File: src/rtl/cache_pkg.sv
// Shared cache definitions: PLRU state type, one-hot way constants, the
// array controller FSM encoding and the victim-selection function used by
// both the state array and the PLRU decision logic.
package cache_pkg;

    typedef logic [2:0] plru_state_t;

    typedef enum logic {
        ST_INIT  = 1'b0,
        ST_READY = 1'b1
    } arr_state_t;

    localparam plru_state_t PLRU_INIT = 3'b000;

    localparam logic [3:0] WAY_A = 4'b0001;
    localparam logic [3:0] WAY_B = 4'b0010;
    localparam logic [3:0] WAY_C = 4'b0100;
    localparam logic [3:0] WAY_D = 4'b1000;

    // Pick the replacement way: lowest invalid way first, otherwise decode
    // the tree state. Ways at or above num_ways do not exist and are treated
    // as valid so they can never be chosen.
    function automatic logic [3:0] plru_victim(
        input plru_state_t state,
        input logic [3:0]  valid,
        input int          num_ways
    );
        logic [3:0] v_eff;
        v_eff = valid;
        for (int i = 0; i < 4; i++) begin
            if (i >= num_ways) v_eff[i] = 1'b1;
        end

        if (num_ways <= 1)      plru_victim = WAY_A;
        else if (!v_eff[0])     plru_victim = WAY_A;
        else if (!v_eff[1])     plru_victim = WAY_B;
        else if (!v_eff[2])     plru_victim = WAY_C;
        else if (!v_eff[3])     plru_victim = WAY_D;
        else if (num_ways == 2) plru_victim = state[0] ? WAY_A : WAY_B;
        else if (state[1:0] == 2'b11) plru_victim = WAY_A;
        else if (state[1:0] == 2'b01) plru_victim = WAY_B;
        else if (state[2])      plru_victim = WAY_C;
        else                    plru_victim = WAY_D;
    endfunction

endpackage

File: src/rtl/plru_state_array.sv
// Per-set PLRU tree state and way-valid storage. Serves one lookup and one
// write-back per cycle with write-first bypass, registers the replacement
// victim alongside the lookup data, and clears every set with a sweep after
// reset or flush.
import cache_pkg::*;

module plru_state_array #(
    parameter  int NUM_SETS = 16,
    parameter  int NUM_WAYS = 4,
    localparam int S_IDX    = $clog2(NUM_SETS)
) (
    input  logic                clk,
    input  logic                rst_n,
    input  logic                flush,
    input  logic                rd_en,
    input  logic [S_IDX-1:0]    rd_set,
    input  logic                upd_en,
    input  logic [S_IDX-1:0]    upd_set,
    input  logic [2:0]          upd_state,
    input  logic [NUM_WAYS-1:0] upd_way,
    output logic                ready,
    output logic                rd_valid,
    output logic [2:0]          lru_curstate,
    output logic [NUM_WAYS-1:0] valid_out,
    output logic [NUM_WAYS-1:0] victim_way
);

    arr_state_t          r_state;
    arr_state_t          w_next_state;
    logic [S_IDX-1:0]    r_cnt;

    plru_state_t         r_lru   [NUM_SETS];
    logic [NUM_WAYS-1:0] r_valid [NUM_SETS];

    logic                w_sweep_wr;
    logic                w_upd_wr;
    logic                w_rd_fire;
    logic                w_bypass;
    plru_state_t         w_rd_state;
    logic [NUM_WAYS-1:0] w_rd_valid_bits;
    logic [3:0]          w_valid4;
    logic [3:0]          w_victim4;

    logic                r_rd_valid;
    plru_state_t         r_lru_out;
    logic [NUM_WAYS-1:0] r_valid_out;
    logic [NUM_WAYS-1:0] r_victim_out;

    // FSM state register.
    // NOTE: sequential state always uses non-blocking (<=) so every flop
    // samples pre-edge values regardless of block ordering.
    always_ff @(posedge clk) begin
        if (!rst_n) r_state <= ST_INIT;
        else        r_state <= w_next_state;
    end

    // FSM next-state: sweep ends on the last set, flush always restarts it.
    // NOTE: the default assignment at the top keeps this block latch-free.
    always_comb begin
        w_next_state = r_state;
        case (r_state)
            ST_INIT: begin
                if (!flush && r_cnt == S_IDX'(NUM_SETS - 1)) w_next_state = ST_READY;
            end
            ST_READY: begin
                if (flush) w_next_state = ST_INIT;
            end
            default: w_next_state = ST_INIT;
        endcase
    end

    // FSM outputs: request qualification; flush drops any same-cycle update.
    always_comb begin
        ready      = (r_state == ST_READY);
        w_sweep_wr = (r_state == ST_INIT) && !flush;
        w_upd_wr   = ready && upd_en && !flush;
        w_rd_fire  = ready && rd_en;
    end

    // Sweep counter: walks sets during INIT, restarts on reset or flush.
    always_ff @(posedge clk) begin
        if (!rst_n || flush)        r_cnt <= '0;
        else if (r_state == ST_INIT) r_cnt <= r_cnt + S_IDX'(1);
    end

    // Storage write port: sweep clears a set, otherwise apply write-back.
    // NOTE: the arrays carry no reset; the INIT sweep is what clears them,
    // which keeps the reset net off every storage flop.
    always_ff @(posedge clk) begin
        if (w_sweep_wr) begin
            r_lru[r_cnt]   <= PLRU_INIT;
            r_valid[r_cnt] <= '0;
        end else if (w_upd_wr) begin
            r_lru[upd_set]   <= upd_state;
            r_valid[upd_set] <= r_valid[upd_set] | upd_way;
        end
    end

    // Lookup read path with write-first bypass and victim selection.
    always_comb begin
        w_bypass        = w_upd_wr && (upd_set == rd_set);
        w_rd_state      = w_bypass ? upd_state : r_lru[rd_set];
        w_rd_valid_bits = r_valid[rd_set] | (w_bypass ? upd_way : '0);
        w_valid4        = '0;
        w_valid4[NUM_WAYS-1:0] = w_rd_valid_bits;
        w_victim4       = plru_victim(w_rd_state, w_valid4, NUM_WAYS);
    end

    // Lookup output registers: load on an accepted lookup, hold otherwise.
    always_ff @(posedge clk) begin
        if (!rst_n) begin
            r_rd_valid   <= 1'b0;
            r_lru_out    <= PLRU_INIT;
            r_valid_out  <= '0;
            r_victim_out <= '0;
        end else begin
            r_rd_valid <= w_rd_fire;
            if (w_rd_fire) begin
                r_lru_out    <= w_rd_state;
                r_valid_out  <= w_rd_valid_bits;
                r_victim_out <= w_victim4[NUM_WAYS-1:0];
            end
        end
    end

    assign rd_valid     = r_rd_valid;
    assign lru_curstate = r_lru_out;
    assign valid_out    = r_valid_out;
    assign victim_way   = r_victim_out;

endmodule

File: config.mk
export PLATFORM = ihp-sg13g2
export DESIGN_NAME = plru_state_array
export DESIGN_NICKNAME = d
export VERILOG_FILES = /design/src/rtl/cache_pkg.sv /design/src/rtl/plru_state_array.sv
export SDC_FILE = /design/constraint.sdc
export NUM_CORES = 1
export LEC_CHECK = 0
export BUFFER_PORTS_ARGS = -buffer_cell sg13g2_buf_2
export CAP_MARGIN = 20
export CORE_MARGIN = 20
export CORE_UTILIZATION = 45
export CTS_CLUSTER_DIAMETER = 80
export DETAILED_ROUTE_END_ITERATION = 7
export GPL_ROUTABILITY_DRIVEN = 0
export PLACE_DENSITY = 0.69
export SLEW_MARGIN = 25
export SYNTH_ARGS = -nofsm -noshare
export SYNTH_HDL_FRONTEND = slang
export SYNTH_SLANG_ARGS = --single-unit
File: constraint.sdc
create_clock -name clk -period 3 [get_ports clk]
set_input_delay 0.15 -clock clk [delete_from_list [all_inputs] [get_ports clk]]
set_output_delay 0.15 -clock clk [all_outputs]
set_load 0.005 [all_outputs]
==> qor.yml, run 1 <==
syn_to_final_growth_pct: 19.9
power.leakage_nw: 859
cts-root-buf: "buf_8"
clkTransAtPathRegs_ns: 0.03
path_buf_inv: 2
postSynthAreaPerCell_sq_um: 25.1
cts_sinks: 129
drive_gt1_frac: 0.128
cts_max_level: 5
taps: 0
layout_common_cells: "129 x dfrbpq_1, 129 x tiehi, 121 x mux2_1"
grt-ovfl-total: 0
pin_count: 33
cts.path.max_buffers: 3
num_antenna_cells: 0
grt_pass1_vias: 4624
synth_area_sq_um: 12300
viasPerCell: 6.37
grt_use_metal4: 0
p_per_area_nw_per_um2: 321
drv_fanout: 1
synth-simple-area-share: 0.0697
violations: "max-fanout violations"
synth_xor_xnor_area_share: 0.00826
report.final.slew_viol_count: 0
worstPathRequired_ns: 3.25
worst_slack_ns: 1.17
drt_pre_antenna_iters: 4
drc: 0
synth_compound_area_frac: 0.0207
fin_skew_ns: 0.0120
setup_tns_ns: 0
cts_tree: "built"
numPortBuffers: 32
slew_headroom: 0.766
start_kind: "flip-flop"
top_usage_layer: "Metal2"
initial_core_util: 0.458
fillers: 1369
worstPathCellList: "buf_1 -> nand3_1 -> buf_1 -> nor2_2 -> a221oi_1 -> nor3_2 -> nand2b_1 -> and4_1"
rsz0062_at_grt: "false"
cp_common_cell: "buf_1"
grt_use_total: 0.0771
cts_setup_buffers: 0
grt_util_metal2: 0.189
holdCritPathClass: "in2reg"
ys_warn_count: 1
drt-total-wl_mm: 23.5
ys_seq_area_frac: 0.514
antenna_found_initial: 0
timing.final.crit_share: 0.609
tightest_slew_ns: 0.586
fmax_ghz: 0.547
setup-violations-final: 0
ys_types: 32
crit_arrival_ns: 2.08
ys_top_cells_by_area: "dfrbpq_1 51%, mux2_1 18%, mux4_1 16%"
wl_per_cell_um: 34.3
postSynthCellCount: 489
numCtsBuffers: 49
finalNetCount: 707
synth_comb_area_leader: "multiplexers"
die_h_um: 205
place_hpwl_mm: 16.7
cp_max_fo: 8
drv_cap: 0
rows: 43
hold_viol: 0
irDropWorstVdd_mv: 3.57
synth_area_leader_cell: "dfrbpq_1"
crit_family: "simple AND/OR/NAND/NOR gates"
end_kind: "flip-flop"
core_sq_um: 26800
clk_latency_ns: 0.37
outcome: "finished with violations"
finalCriticalPeriod_ns: 1.83
cp_slowest_cell: "a221oi_1"
grt_max_degree: 17
crit_path_max_incr_delay_ns: 0.29
die_x_um: 205
dieArea_sq_um: 42100
multiInputGateArea_sq_um: 5350
vias: 4372
criticalPathCategory: "reg2reg"
pre_cts_ws_ns: 1.03
grt_pass1_wl_mm: 35.5
ys_ff_latch: 129
ys_dominant_reg_cell: "dfrbpq_1"
drtIter0Drc: 184
muxShareOfSynthArea: 0.337
netlist.area_leader.share: 0.514
final_antenna_net_count: 0
register_area_sq_um: 6320
grtUsagemetal3: 0.127
## final cells by class
cell class	instances	share of cell area
flip-flops and latches	129	0.429
multi-input cells	300	0.363
tie cells	129	0.0635
repair buffers	71	0.0395
clock buffers	49	0.102
clock inverters	1	0.000369
inverters	7	0.00259
## per-stage QoR
stage | power, W | cells | instance area, sq um | utilization | hold slack (ns)
CTS | 0.00473 | 686 | 14700 | 0.549 | 0.0523
floorplan | 0.00250 | 617 | 13200 | - | 0.264
global placement | 0.00252 | 635 | 13200 | 0.492 | 0.286
global route | 0.00483 | 686 | 14700 | 0.549 | 0.0682
finish | 0.00472 | 686 | 14700 | 0.549 | 0.0791
detailed placement | 0.00252 | 635 | 13200 | 0.492 | 0.288
## synth_stat cells, types with 2 or more instances
master	n
a21o_1	2
a21oi_1	9
a221oi_1	2
and2_1	8
buf_1	13
buf_2	29
buf_4	4
buf_8	5
dfrbpq_1	129
inv_1	7
mux2_1	121
mux4_1	51
nand2_1	22
nand2b_1	12
nand3_1	7
nand3b_1	3
nand4_1	2
nor2_1	12
nor2_2	5
nor2b_1	9
nor3_1	7
nor4_1	2
o21ai_1	13
or2_1	2
xnor2_1	5
xor2_1	2
## layer usage
metal / wire length, um / up-vias / share of wire
Metal2: 12200 / 2056 / 0.52
Metal5: 0 / - / 0
Metal3: 10800 / 104 / 0.46
Metal4: 516 / 0 / 0.022
Metal1: - / 2212 / -
## report_power, final
group / total, W / switching (W) / internal (W)
logic: 0.000170 / 0.0000756 / 0.0000946
registers: 0.00234 / 0.00000154 / 0.00233
clock network: 0.00222 / 0.000638 / 0.00158
## worst reg2reg max path, stage by stage (launching register included)
cell and delay (ns):
dfrbpq_1 0.20, buf_1 0.15, nand3_1 0.13, buf_1 0.25, nor2_2 0.26, a221oi_1 0.29
nor3_2 0.17, nand2b_1 0.11, and4_1 0.15
## state kept, by name, indices dropped and copies added, names as in the netlist
signal        cells
victim_way        4
rd_valid          1
r_valid          64
ready             1
lru_curstate      3
r_lru            48
valid_out         4
r_cnt             4
## what timing repair did
item	in CTS	in global routing
endpoints found under the hold margin	4	0
resized for setup	0	0
hold buffers	1	0
## kinds of logic after synthesis
| group | after synthesis |
|---|---|
| muxes | 172 |
| buffers and inverters | 59 |
| other | 1 |
| xor gates and xnor gates | 7 |
| and+or+nand+nor | 95 |
| DFF | 129 |
| AOI/OAI and AO/OA | 26 |
## final timing paths
kind | start | to | slack (ns) | cells past startpoint
hold / removal | flush | ready | 0.08 | 4
setup / recovery | ready | victim_way[0] | 1.17 | 8
hold reg to reg | victim_way[3] | victim_way[3] | 0.30 | 2
setup reg to reg | ready | victim_way[0] | 1.17 | 8
Note: power is estimated with default switching activity, not from simulation.
==> inputs of run 2 (changes only) <==
--- a/config.mk
+++ b/config.mk
@@ -12,7 +12,7 @@
 export CTS_CLUSTER_DIAMETER = 80
 export DETAILED_ROUTE_END_ITERATION = 7
 export GPL_ROUTABILITY_DRIVEN = 0
-export PLACE_DENSITY = 0.69
+export PLACE_DENSITY = 0.72
 export SLEW_MARGIN = 25
 export SYNTH_ARGS = -nofsm -noshare
 export SYNTH_HDL_FRONTEND = slang
==> constraint.sdc (replaced) <==
create_clock -name clk -period 1.55 [get_ports clk]
set_input_delay 0.0775 -clock clk [delete_from_list [all_inputs] [get_ports clk]]
set_output_delay 0.0775 -clock clk [all_outputs]
set_load 0.005 [all_outputs]
==> qor.yml, run 2 (synthesized netlist as in run 1, its figures left out) <==
outcome: "finished with violations"  # unchanged
violations: "max-fanout violations"  # unchanged
reg2reg_from: "ready"  # unchanged
core_sq_um: 26800  # unchanged
viasPerCell: 6.16  # was 6.37
cp_slowest_cell: "dfrbpq_1"  # was a221oi_1
cp_max_fo: 8  # unchanged
setup_tns_ns: 0  # unchanged
reg2reg_slack_ns: 0.07  # was 1.17 ns
grt_max_degree: 17  # unchanged
drtIter0Drc: 253  # was 184
wl_per_cell_um: 33.1  # was 34.3 um
cts_sinks: 129  # unchanged
holdCritPathClass: "in2reg"  # unchanged
clk_latency_ns: 0.37  # about the same
drive_gt1_frac: 0.172  # was 0.128
path_buf_inv: 1  # was 2
power.leakage_nw: 837  # was 859 nW
hold_path_depth: 4  # unchanged
die_x_um: 205  # unchanged
drv_cap: 0  # unchanged
cts.path.max_buffers: 3  # unchanged
dieArea_sq_um: 42100  # unchanged
wl_metal4_mm: 1.22  # was 516 um
dpl-instance-area_sq_um: 13600  # was 13200 sq um
dp.cells: 668  # was 635
whs_ns: 0.0622  # was 0.0791 ns
start_kind: "flip-flop"  # unchanged
reg2reg_to: "r_lru[8][1]"  # was victim_way[0]
clkTransAtPathRegs_ns: 0.02  # was 0.03 ns
crit_path_max_incr_delay_ns: 0.24  # was 0.29 ns
worstRegToRegCells: 6  # was 8
fin_area_sq_um: 15200  # was 14700 sq um
wl_metal2_mm: 11.9  # was 12.2 mm
fin_skew_ns: 0.0110  # was 0.0120 ns
top_register: "r_valid"  # unchanged
finalCriticalPeriod_ns: 1.48  # was 1.83 ns
finalPower_w: 0.00917  # was 0.00472 W
numCtsBuffers: 49  # unchanged
initial_core_util: 0.458  # unchanged
top_regs: "r_valid (64), r_lru (48)"  # unchanged
cts-root-buf: "buf_8"  # unchanged
crit_arrival_ns: 1.73  # was 2.08 ns
drc: 0  # unchanged
crit_family: "simple AND/OR/NAND/NOR gates"  # unchanged
drv_fanout: 1  # unchanged
final_antenna_net_count: 0  # unchanged
cts_max_level: 5  # unchanged
layout_common_cells: "129 x dfrbpq_1, 129 x tiehi, 121 x mux2_1"  # unchanged
criticalPathCategory: "reg2reg"  # unchanged
largest_register_ffs: 64  # unchanged
vias: 4452  # was 4372
place_hpwl_mm: 17.5  # was 16.7 mm
wl_metal3_mm: 10.8  # unchanged
numPortBuffers: 32  # unchanged
antenna_found_initial: 0  # unchanged
fin_cells: 723  # was 686
drt-total-wl_mm: 23.9  # was 23.5 mm
setup-violations-final: 0  # unchanged
fillers: 1355  # was 1369
slew_headroom: 0.868  # was 0.766
die_h_um: 205  # unchanged
hp-start: "upd_state[2]"  # was flush
report.final.slew_viol_count: 0  # unchanged
grt-ovfl-total: 0  # unchanged
grt_pass1_wl_mm: 36.2  # was 35.5 mm
hold_viol: 0  # unchanged
fmax_ghz: 0.675  # was 0.547 GHz
drt_pre_antenna_iters: 4  # unchanged
finalNetCount: 744  # was 707
rows: 43  # unchanged
rsz0062_at_grt: "false"  # unchanged
num_antenna_cells: 0  # unchanged
tightest_slew_ns: 0.331  # was 0.586 ns
irDropWorstVdd_mv: 5.99  # was 3.57 mV
grt_use_total: 0.0783  # was 0.0771
timing.final.crit_share: 0.955  # was 0.609
pin_count: 33  # unchanged
taps: 0  # unchanged
worstPathRequired_ns: 1.80  # was 3.25 ns
worstPathCellList: "and3_2 -> mux2_1 -> nand2b_1 -> nor2b_1 -> buf_2 -> mux2_1"  # was buf_1 -> nand3_1 -> buf_1 -> nor2_2 -> a221oi_1 -> nor3_2 -> nand2b_1 -> and4_1
grt_pass1_vias: 4778  # was 4624
cp_common_cell: "mux2_1"  # was buf_1
syn_to_final_growth_pct: 23.6  # was 19.9%
p_per_area_nw_per_um2: 603  # was 321 nW/um^2
min_to: "lru_curstate[2]"  # was ready
cts_tree: "built"  # unchanged
end_kind: "flip-flop"  # unchanged
run 2: per-stage QoR:
step                      setup slack, ns  utilization
after detailed placement          -0.0686        0.507
after CTS                          0.0381        0.566
after floorplan                     0.259            -
final                              0.0693        0.566
after global placement            -0.0453        0.507
after global routing               0.0164        0.566
run 2: power breakdown:
part	internal, W	switching [W]
Combinational	0.000197	0.000150
Sequential	0.00452	0.00000292
Clock	0.00306	0.00125
Total	0.00777	0.00140
run 2: cell type report:
cell class	instances	area (sq um)	share of cell area
flip-flops and latches	129	6320	0.416
multi-input cells	300	5350	0.352
clock buffers	49	1500	0.0990
repair buffers	108	1050	0.0689
tie cells	129	936	0.0616
inverters	7	38.1	0.00251
clock inverters	1	5.44	0.000358
run 2: worst max-delay path by stage:
stage	endpoint	startpoint	cells after the start	slack, ns
after floorplan	victim_way[0]	ready	8	0.26
after global placement	victim_way[0]	rd_set[1]	9	-0.05
after detailed placement	victim_way[0]	rd_set[1]	9	-0.07
after CTS	victim_way[0]	ready	6	0.04
after global routing	r_valid[15][2]	ready	8	0.02
final	r_lru[8][1]	ready	6	0.07
run 2: what timing repair did:
| action | CTS | global route |
|---|---|---|
| setup buffers | 0 | 1 |
| hold endpoints to repair | 11 | 0 |
| endpoints found under the setup margin | 0 | 14 |
| resized for setup | 0 | 1 |
| hold buffers | 4 | 0 |
run 2: worst register-to-register path, stage by stage (launching register included):
cell and delay (ns):
dfrbpq_1 0.24, and3_2 0.22, mux2_1 0.22, nand2b_1 0.16, nor2b_1 0.14, buf_2 0.19, mux2_1 0.19
run 2: routing by layer:
metal	vias up	GRT usage	share of wire
Metal3	123	0.127	0.45
Metal1	2288	-	-
Metal4	3	0.00224	0.051
Metal2	2038	0.192	0.50
Metal5	-	0	0.0022
